--- src/rtl/if_id_imm_stage.sv ---
// ---------------------------------------------------------------------------
// if_id_imm_stage
//   IF/ID pipeline register for the pipelined ARM64 core. It captures the
//   fetched instruction and its PC, and it supports two controls:
//     - stall: hold the stage contents.
//     - flush: insert a bubble.
//   It also classifies the immediate format of the instruction it captures.
//   The raw immediate field is presented right-aligned for the decode-stage
//   sign-extend units. A saturating counter tracks flush-inserted bubbles.
//
// Ports
//   clk          rising-edge clock
//   reset        synchronous, active-low reset
//   stall        hold every stage register
//   flush        replace stage contents with a bubble (wins over stall)
//   pc_in        PC of the fetched instruction
//   instr_in     fetched instruction
//   fetch_valid  pc_in/instr_in carry a real instruction
//   pc_q         registered PC
//   instr_q      registered instruction (NOP when holding a bubble)
//   valid_q      registered instruction is real
//   imm_type     0 none, 1 DAddr9, 2 ALU_Imm12, 3 CondAddr19, 4 BrAddr26
//   imm_raw      selected immediate field, right-aligned, upper bits zero
//   bubble_cnt   saturating count of flush-inserted bubbles
// ---------------------------------------------------------------------------
module if_id_imm_stage #(
  parameter int ADDR_WIDTH  = 64,
  parameter int INSTR_WIDTH = 32,
  parameter int CNT_WIDTH   = 16
) (
  input  logic                   clk,
  input  logic                   reset,
  input  logic                   stall,
  input  logic                   flush,
  input  logic [ADDR_WIDTH-1:0]  pc_in,
  input  logic [INSTR_WIDTH-1:0] instr_in,
  input  logic                   fetch_valid,
  output logic [ADDR_WIDTH-1:0]  pc_q,
  output logic [INSTR_WIDTH-1:0] instr_q,
  output logic                   valid_q,
  output logic [2:0]             imm_type,
  output logic [25:0]            imm_raw,
  output logic [CNT_WIDTH-1:0]   bubble_cnt
);

  localparam logic [31:0] NOP_INSTR = 32'hD503201F;

  localparam logic [2:0] IMM_NONE = 3'd0;
  localparam logic [2:0] IMM_D9   = 3'd1;
  localparam logic [2:0] IMM_I12  = 3'd2;
  localparam logic [2:0] IMM_C19  = 3'd3;
  localparam logic [2:0] IMM_B26  = 3'd4;

  logic [ADDR_WIDTH-1:0]  pc_d;
  logic [INSTR_WIDTH-1:0] instr_d;
  logic                   valid_d;
  logic [2:0]             imm_type_d;
  logic [25:0]            imm_raw_d;
  logic [CNT_WIDTH-1:0]   bubble_cnt_d;

  // Immediate decode of the incoming instruction. The decode happens before
  // the register, so imm_type/imm_raw always describe the instruction in
  // instr_q. Opcode checks are in priority order, and the first match wins.
  logic [2:0]  dec_type;
  logic [25:0] dec_raw;

  always_comb begin
    dec_type = IMM_NONE;
    dec_raw  = '0;
    if (instr_in[31:26] == 6'b000101) begin
      dec_type = IMM_B26;
      dec_raw  = instr_in[25:0];
    end else if (instr_in[31:24] == 8'b10110100 ||
                 instr_in[31:24] == 8'b01010100) begin
      dec_type = IMM_C19;
      dec_raw  = {7'd0, instr_in[23:5]};
    end else if (instr_in[31:21] == 11'b11111000010 ||
                 instr_in[31:21] == 11'b11111000000) begin
      dec_type = IMM_D9;
      dec_raw  = {17'd0, instr_in[20:12]};
    end else if (instr_in[31:22] == 10'b1001000100 ||
                 instr_in[31:22] == 10'b1101000100) begin
      dec_type = IMM_I12;
      dec_raw  = {14'd0, instr_in[21:10]};
    end
  end

  // Next-state selection. Flush outranks stall, and stall outranks load.
  // A load with fetch_valid low still takes the new PC but stores a bubble.
  always_comb begin
    pc_d         = pc_q;
    instr_d      = instr_q;
    valid_d      = valid_q;
    imm_type_d   = imm_type;
    imm_raw_d    = imm_raw;
    bubble_cnt_d = bubble_cnt;
    if (flush) begin
      instr_d    = NOP_INSTR;
      valid_d    = 1'b0;
      imm_type_d = IMM_NONE;
      imm_raw_d  = '0;
      // Saturate at all-ones so the counter never wraps back to zero.
      if (bubble_cnt != {CNT_WIDTH{1'b1}})
        bubble_cnt_d = bubble_cnt + 1'b1;
    end else if (!stall) begin
      pc_d = pc_in;
      if (fetch_valid) begin
        instr_d    = instr_in;
        valid_d    = 1'b1;
        imm_type_d = dec_type;
        imm_raw_d  = dec_raw;
      end else begin
        instr_d    = NOP_INSTR;
        valid_d    = 1'b0;
        imm_type_d = IMM_NONE;
        imm_raw_d  = '0;
      end
    end
  end

  always_ff @(posedge clk) begin
    if (!reset) begin
      pc_q       <= '0;
      instr_q    <= NOP_INSTR;
      valid_q    <= 1'b0;
      imm_type   <= IMM_NONE;
      imm_raw    <= '0;
      bubble_cnt <= '0;
    end else begin
      pc_q       <= pc_d;
      instr_q    <= instr_d;
      valid_q    <= valid_d;
      imm_type   <= imm_type_d;
      imm_raw    <= imm_raw_d;
      bubble_cnt <= bubble_cnt_d;
    end
  end

endmodule

--- config.mk ---
export PLATFORM = ihp-sg13g2
export DESIGN_NAME = if_id_imm_stage
export DESIGN_NICKNAME = d
export VERILOG_FILES = /design/src/rtl/if_id_imm_stage.sv
export SDC_FILE = /design/constraint.sdc
export NUM_CORES = 1
export LEC_CHECK = 0
export BUFFER_PORTS_ARGS = -buffer_cell sg13g2_buf_2
export CAP_MARGIN = 10
export CORE_ASPECT_RATIO = 0.6
export CORE_MARGIN = 25
export CORE_UTILIZATION = 35
export DETAILED_ROUTE_END_ITERATION = 6
export PLACE_DENSITY = 0.6
export SLEW_MARGIN = 20
export SYNTH_ARGS = -nofsm -noshare
export SYNTH_HDL_FRONTEND = slang
export SYNTH_SLANG_ARGS = --single-unit
--- constraint.sdc ---
create_clock -name clk -period 2.6 [get_ports clk]
set_input_delay 0.26 -clock clk [delete_from_list [all_inputs] [get_ports clk]]
set_output_delay 0.26 -clock clk [all_outputs]
set_load 0.03 [all_outputs]
## Word-level counts from Yosys, hierarchy flattened

Index checks and enable logic that the tools add are counted.

| word-level totals | value |
|---|---|
| output and inout bits | 142 |
| latch bits | 0 |
| input port bits | 101 |
| word-level logic and storage cells | 36 |
| RAM bits | 0 |
| bits in registers | 142 |
| memory bits (read-only) | 0 |
| memories kept | 0 |

| cells by class | value |
|---|---|
| add/subtract/negate cells | 1 |
| multipliers | 0 |
| muxes and demuxes | 12 |
| divide/modulo/power cells | 0 |
| bitwise operators | 3 |
| order comparisons | 0 |
| reductions and logical operators | 6 |
| eq/ne operators | 8 |
| shifts and indexed selects | 0 |

Operators by type and width:

| cell | count |
|---|---|
| $mux W26 | 2 |
| $mux W32 | 1 |
| $mux W12 | 2 |
| $eq A11 B11 Y1 const B | 2 |
| $eq A10 B10 Y1 const B | 2 |
| $mux W19 | 1 |
| $add A16 B1 Y16 const B | 1 |
| $ne A16 B16 Y1 const B | 1 |
| $eq A8 B7 Y1 const B | 1 |
| $eq A8 B8 Y1 const B | 1 |
| $eq A6 B3 Y1 const B | 1 |
| $mux W2 | 3 |
| $mux W3 | 2 |
| $reduce_and A2 Y1 | 2 |
| $logic_or A1 B1 Y1 | 3 |
| $not A1 Y1 | 3 |
| $reduce_or A2 Y1 | 1 |
| $mux W1 | 1 |

## Depth between registers and ports, before layout

Gate-level depths: netlist of run 1.

| depth | value |
|---|---|
| depth in word-level cells | 7 |
| mapped depth | 8 |

## Worst setup path after synthesis of run 1

Ideal clock, no wire load.

| timing | value |
|---|---|
| kind | input-to-reg |
| start point | in flush |
| end point | reg bubble_cnt[10] |
| cell stages on the path | 8 |
| required time | 2.476 ns |
| slack | 1.426 ns |
| arrival time | 1.050 ns |
| path buffers | 3 |
| cell sequence | buf_8 and4_1 buf_2 nand4_1 buf_4 nor4_2 xnor2_1 nor2_1 |

| between the ends | value |
|---|---|
| cells in the longest elaborated chain, start to end | 1 |

Ends and longest elaborated chain:

| item | line | source |
|---|---|---|
| start, declared | 34 | `input logic flush,` |
| $reduce_and A2 Y1 (no line) | -- |  |
| end signal, assigned | 135 | `bubble_cnt <= bubble_cnt_d;` |
| end, declared | 43 | `output logic [CNT_WIDTH-1:0] bubble_cnt` |

Every way passes these cells.
A chain may end at the register's enable or synchronous reset.

## Worst setup path in the final report of run 1

| timing | value |
|---|---|
| start point | reg bubble_cnt[2] |
| end point | reg bubble_cnt[13] |

| between the ends | value |
|---|---|
| cells in the longest elaborated chain, start to end | 2 |
| elaborated cells on any way between the ends | 3 |

Ends and longest elaborated chain:

| item |
|---|
| branches (longest 2 deep; another with $add A16 B1 Y16) |

Parallel ways; which one is timed is not known.

==> results.py, run 1 <==
metrics = {
    "run_status": {
        "outcome": "finished, violations left",
        "violations": "fanout limit",
    },
    "routing": {
        "vias": 6236,
        "drt_iter0_drc": 246,
        "via_per_inst": 5.36,
        "drtPass1Iterations": 4,
        "post_drt_wl_per_cell_um": 30.1,
        "wl_metal3_um": 16700,
        "wl_metal2_um": 17900,
        "drc_errors": 0,
        "antenna_left": 0,
        "wl_metal4_um": 447,
        "wirelength_um": 35000,
    },
    "global_route": {
        "grt_pass1_vias": 6809,
        "antenna_found_initial": 0,
        "grt_max_degree": 17,
        "grt_usage": 0.0811,
        "grt_pass1_wl_um": 51200,
        "globalRouteOverflowTotal": 0,
    },
    "floorplan": {
        "core_mm2": 0.0333,
        "pin_count": 243,
        "die_height_um": 193,
        "die_area_mm2": 0.0558,
        "die_width_um": 289,
        "start_util": 0.360,
        "fp-row-count": 37,
        "n_tap_cell": 0,
    },
    "cts": {
        "cts-root-buf": "buf_8",
        "clk_path_buf_depth": 3,
        "cts_hold_buf": 0,
        "cts_buffers": 49,
        "cts_htree_levels": 5,
        "cts_sinks": 142,
        "cts_setup_buffers": 0,
        "clk_transition_reported_paths_ns": 0.03,
        "cts_tree": "built",
        "clkLatencyLatePin_ns": 0.37,
        "postCtsResizedCells": 0,
    },
    "timing": {
        "max_freq_ghz": 0.692,
        "finalHoldViolations": 0,
        "final.min_clock_period_ns": 1.45,
        "setup_viol": 0,
        "drv_slew": 0,
        "fin_crit_sh": 0.556,
        "rsz0062_at_grt": "false",
        "clock_skew_ns": 0.00894,
        "setup_tns_ns": 0,
        "worst_pin_slew_ns": 0.453,
        "drv_fanout": 1,
        "relSlewSlack": 0.819,
    },
    "cells_and_area": {
        "synthToLayoutAreaGrowth_pct": 40.0,
        "final-seq-area_mm2": 0.00696,
        "multiInputGateArea_mm2": 0.00428,
        "drive_above_1_share": 0.254,
        "fin_area_mm2": 0.0168,
        "n_fill_cell": 2007,
        "layout.nets": 1253,
        "n_antenna_cell": 0,
    },
    "power": {
        "power.density_mw_per_mm2": 360,
        "swShare": 0.179,
        "p_int_mw": 4.95,
        "seq_power_share": 0.501,
        "max-vdd-ir-drop_mv": 5.94,
        "netSwitchingPower_mw": 1.08,
        "clkPwrFrac": 0.441,
        "p_leak_nw": 1120,
        "comb_power_share": 0.058,
    },
    "synthesis": {
        "synth_flop_cell": "dfrbpq_1",
        "synth_cell_types": 30,
        "ys_top_cells_by_area": "dfrbpq_1 (58%), o21ai_1 (7.0%), a21oi_1 (5.9%)",
        "seq_area_frac_synth": 0.581,
        "synth-seq-cells": 142,
        "yosysTopAreaCell": "dfrbpq_1",
        "synth_warnings": 1,
        "synth.most_common_cell": "dfrbpq_1",
        "syn_inst": 709,
        "synth.top_cell.area_share": 0.581,
        "netlist_area_mm2": 0.0120,
        "yosys-top-cells-count": "dfrbpq_1 (142), nand2_1 (94), o21ai_1 (93)",
        "avgSynthCellArea_um2": 16.9,
    },
    "critical_path": {
        "crit_path_max_incr_delay_ns": 0.43,
        "crit_slowest_cell": "nand4_1",
        "path_cells": "and4_1, nand4_1, nor2_2, and2_1, a21oi_1",
        "path_max_fanout": 7,
        "required_ns": 2.84,
        "crit_type": "flip-flop to flip-flop",
        "startpoint_type": "flip-flop",
        "crit_path_end_kind": "flip-flop",
        "crit_arrival_ns": 1.69,
    },
    "worst_hold_path": {
        "hp-class": "input pin to flip-flop",
    },
    "placed_design": {
        "place_area_mm2": 0.0152,
        "place_congestion": 0.560,
        "detailed_place_hpwl_um": 28500,
        "portBuffers": 242,
    },
    "run": {
        "maxCapViolations": 0,
    },
}
-- state kept, by name, indices dropped and copies added (netlist names) --
name        flops
instr_q        32
bubble_cnt     16
imm_raw        26
pc_q           64
imm_type        3
valid_q         1
-- metrics by stage --
step,utilization,hold slack (ns),instances,setup WS (ns),total power [mW]
finish,0.503,0.0614,1164,1.15,6.04
global route,0.503,0.0194,1164,1.03,6.22
CTS,0.503,0.0352,1164,1.17,6.07
detailed placement,0.456,0.279,1101,0.923,3.40
global placement,0.456,0.277,1101,0.917,3.39
floorplan,-,0.349,850,1.43,3.23
-- critical path: cells and delay by family, from the launching register on --
kind | cells | cell delay [ns]
AND/OR/NAND/NOR | 4 | 1.03
flip-flops | 1 | 0.22
AO/OA/AOI/OAI | 1 | 0.06
-- power by group through the flow --
stage	combinational (mW)	sequential (mW)	clock, mW
after floorplan	0.137	3.09	0
after global placement	0.349	3.05	0
after detailed placement	0.350	3.05	0
after CTS	0.351	3.02	2.70
after global routing	0.387	3.02	2.81
final	0.351	3.02	2.66
-- area by class of cell --
class / instances / share of cell area
inverters: 36 / 0.0117
multi-input cells: 467 / 0.255
flip-flops and latches: 142 / 0.415
clock inverters: 14 / 0.00455
tie cells: 142 / 0.0615
repair buffers: 314 / 0.162
clock buffers: 49 / 0.0897
-- cells in the final DEF, fill, tap and decap left out, types with 4 or more instances in the layout --
master	netlist	final
buf_2	10	242
dfrbpq_1	142	142
tiehi	1	142
nand2_1	94	94
o21ai_1	93	93
a21oi_1	78	78
buf_1	48	72
inv_1	36	50
nor2_1	45	45
a22oi_1	44	44
buf_8	2	33
nor3_1	21	21
nand2b_1	18	18
buf_16	0	16
nor4_1	12	12
and2_1	11	11
a221oi_1	11	11
a21o_1	8	8
nor2b_1	7	7
xnor2_1	4	4
-- layer usage --
layer   track usage  part of all wire  vias to the layer above
Metal1            -                 -                     3325
Metal2        0.186              0.51                     2832
Metal3        0.142              0.48                       77
Metal4     0.000704             0.013                        2
Metal5            0           0.00014                        -
-- kinds of logic after synthesis --
| kind of cell | after synthesis | share of synthesized area |
|---|---|---|
| AO/OA/AOI/OAI | 234 | 0.191 |
| AND/OR/NAND/NOR | 229 | 0.161 |
| other | 1 | 0.000606 |
| flip-flops | 142 | 0.581 |
| XOR/XNOR | 4 | 0.00485 |
| buffers and inverters | 99 | 0.0606 |
-- final timing paths --
path | startpoint | end | slack, ns | cells after the start
max reg2reg | bubble_cnt[2] | bubble_cnt[13] | 1.15 | 5
min | pc_in[45] | pc_q[45] | 0.06 | 3
min reg2reg | imm_raw[2] | imm_raw[2] | 0.28 | 2
max | bubble_cnt[2] | bubble_cnt[13] | 1.15 | 5
Power figures use the tool's default switching activity.
==> inputs of run 2 (changes only) <==
PLACE_DENSITY = 0.62   (was 0.6)
clock period = 1.2 ns   (was 2.6 ns; I/O delays follow)
==> run 2 against run 1 <==
  * The run still ends with fanout limit unresolved
  * Total power is 120% higher
  * Utilization grew 5.8 points
  * Sequential share of layout area down 4.3 points
  * Via count rose by 10%
  * Combinational power increased to 2.8 times the previous value
  * Largest cell class unchanged
==> results.py, run 2 (same netlist as run 1, synthesis figures left out) <==
metrics = {
    "run_status": {
        "outcome": "finished, violations left",
        "violations": "fanout limit",
    },
    "routing": {
        "via_per_inst": 5.32,
        "drt_iter0_drc": 376,
        "drc_errors": 0,
        "drtPass1Iterations": 4,
        "antenna_left": 0,
        "wirelength_um": 37400,
        "vias": 6879,
        "post_drt_wl_per_cell_um": 28.9,
    },
    "timing": {
        "clock_skew_ns": 0.0120,
        "fin_crit_sh": 0.991,
        "final.min_clock_period_ns": 1.19,
        "worst_pin_slew_ns": 0.292,
        "finalWorstSetupSlack_ns": 0.0112,
        "max_freq_ghz": 0.841,
        "drv_slew": 0,
        "relSlewSlack": 0.884,
        "rsz0062_at_grt": "false",
        "setup_tns_ns": 0,
        "drv_fanout": 1,
        "finalHoldViolations": 0,
        "setup_viol": 0,
    },
    "power": {
        "comb_power_share": 0.074,
        "fin_total_pwr_mw": 13.3,
        "power.density_mw_per_mm2": 713,
        "netSwitchingPower_mw": 2.40,
        "p_int_mw": 10.9,
        "clkPwrFrac": 0.434,
        "p_leak_nw": 1040,
        "swShare": 0.180,
        "max-vdd-ir-drop_mv": 9.52,
        "seq_power_share": 0.492,
    },
    "critical_path": {
        "reg2reg_depth": 6,
        "crit_type": "input pin to flip-flop",
        "startpoint_type": "input pin",
        "required_ns": 1.44,
        "regToRegStartpoint": "bubble_cnt[9]",
        "path_max_fanout": 6,
        "path_cells": "dlygate4sd3_1, buf_2, nand3b_1, buf_1, buf_8, nor3_1, a21o_1, a221oi_1, o21ai_1",
        "crit_path_end_kind": "flip-flop",
        "crit_slowest_cell": "dlygate4sd3_1",
        "r2r_end": "bubble_cnt[0]",
        "crit_path_max_incr_delay_ns": 0.37,
        "r2r_slack_ns": 0.09,
        "crit_arrival_ns": 1.43,
    },
    "placed_design": {
        "portBuffers": 242,
        "preCtsSetupSlack_ns": 0.0271,
        "detailed_place_hpwl_um": 29200,
        "place_area_mm2": 0.0156,
        "place_congestion": 0.549,
    },
    "global_route": {
        "grt_max_degree": 17,
        "grt_usage": 0.0869,
        "grt_pass1_vias": 7310,
        "antenna_found_initial": 0,
        "globalRouteOverflowTotal": 0,
        "grt_pass1_wl_um": 54600,
    },
    "cells_and_area": {
        "fin_area_mm2": 0.0187,
        "largest-register": "pc_q",
        "fin_util": 0.561,
        "drive_above_1_share": 0.252,
        "n_antenna_cell": 0,
        "layout.nets": 1383,
        "n_fill_cell": 1863,
        "synthToLayoutAreaGrowth_pct": 56.1,
        "final_cell_mix": "buf_2 (259), dfrbpq_1 (142), tiehi (142)",
        "top_regs": "pc_q x64, instr_q x32, imm_raw x26",
        "largest_reg_flops": 64,
        "final_common_cell": "buf_2",
    },
    "worst_hold_path": {
        "worstHoldPathCells": 4,
        "hp-class": "input pin to flip-flop",
        "worstHoldEndpoint": "instr_q[1]",
        "hp-start": "instr_in[1]",
    },
    "floorplan": {
        "n_tap_cell": 0,
        "start_util": 0.360,
        "die_height_um": 193,
        "core_mm2": 0.0333,
        "die_width_um": 289,
        "fp-row-count": 37,
        "pin_count": 243,
        "die_area_mm2": 0.0558,
    },
    "cts": {
        "cts-root-buf": "buf_8",
        "clk_transition_reported_paths_ns": 0.02,
        "cts_htree_levels": 5,
        "cts_buffers": 49,
        "cts_sinks": 142,
        "clkLatencyLatePin_ns": 0.37,
        "clk_path_buf_depth": 3,
        "cts_tree": "built",
    },
    "run": {
        "maxCapViolations": 0,
    },
}
[run 2: power groups by stage]
stage,Combinational [mW],Clock (mW),Sequential (mW)
global route,1.08,6.09,6.55
detailed placement,0.793,0,6.60
global placement,0.789,0,6.60
CTS,0.976,5.84,6.55
floorplan,0.296,0,6.70
finish,0.989,5.78,6.55
[run 2: repair_timing]
item / 4_1_cts / 5_1_grt
setup buffers: 0 / 3
gates resized for setup: 0 / 6
hold endpoints to repair: 95 / 0
endpoints found under the setup margin: 0 / 24
hold buffers: 89 / 0
[run 2: metal layers]
layer,routed length (um),GRT usage,vias to the layer above
Metal5,17,0,-
Metal4,781,0,6
Metal3,17500,0.149,136
Metal2,19100,0.205,3149
Metal1,-,-,3588
[run 2: cell type report]
cell class,instances,area [um^2],share of cell area
Timing Repair Buffer,444,4620,0.247
Clock buffer,49,1500,0.0805
Sequential cell,142,6960,0.372
Clock inverter,14,76.2,0.00408
Multi-Input combinational cell,467,4310,0.230
Tie cell,142,1030,0.0552
Inverter,36,196,0.0105
[run 2: worst max path at each step]
stage	start	slack [ns]	endpoint	cells after the start
final	instr_in[27]	0.01	imm_raw[1]	9
after global routing	instr_in[26]	0.005	imm_raw[11]	8
after CTS	instr_in[27]	0.03	imm_raw[18]	9
after detailed placement	instr_in[27]	0.03	imm_raw[18]	8
after global placement	instr_in[24]	0.05	imm_raw[11]	6
after floorplan	bubble_cnt[2]	0.03	bubble_cnt[10]	7
[run 2: through the flow]
stage	hold slack [ns]	cells
floorplan	0.226	850
global placement	0.277	1139
detailed placement	0.278	1141
CTS	0.0144	1293
global route	0.0170	1294
finish	0.0393	1294
[run 2: critical path, delay by kind of cell]
| kind | cells | cell delay, ns |
|---|---|---|
| buffers and inverters | 4 | 0.76 |
| AOI/OAI and AO/OA | 3 | 0.28 |
| and+or+nand+nor | 2 | 0.27 |
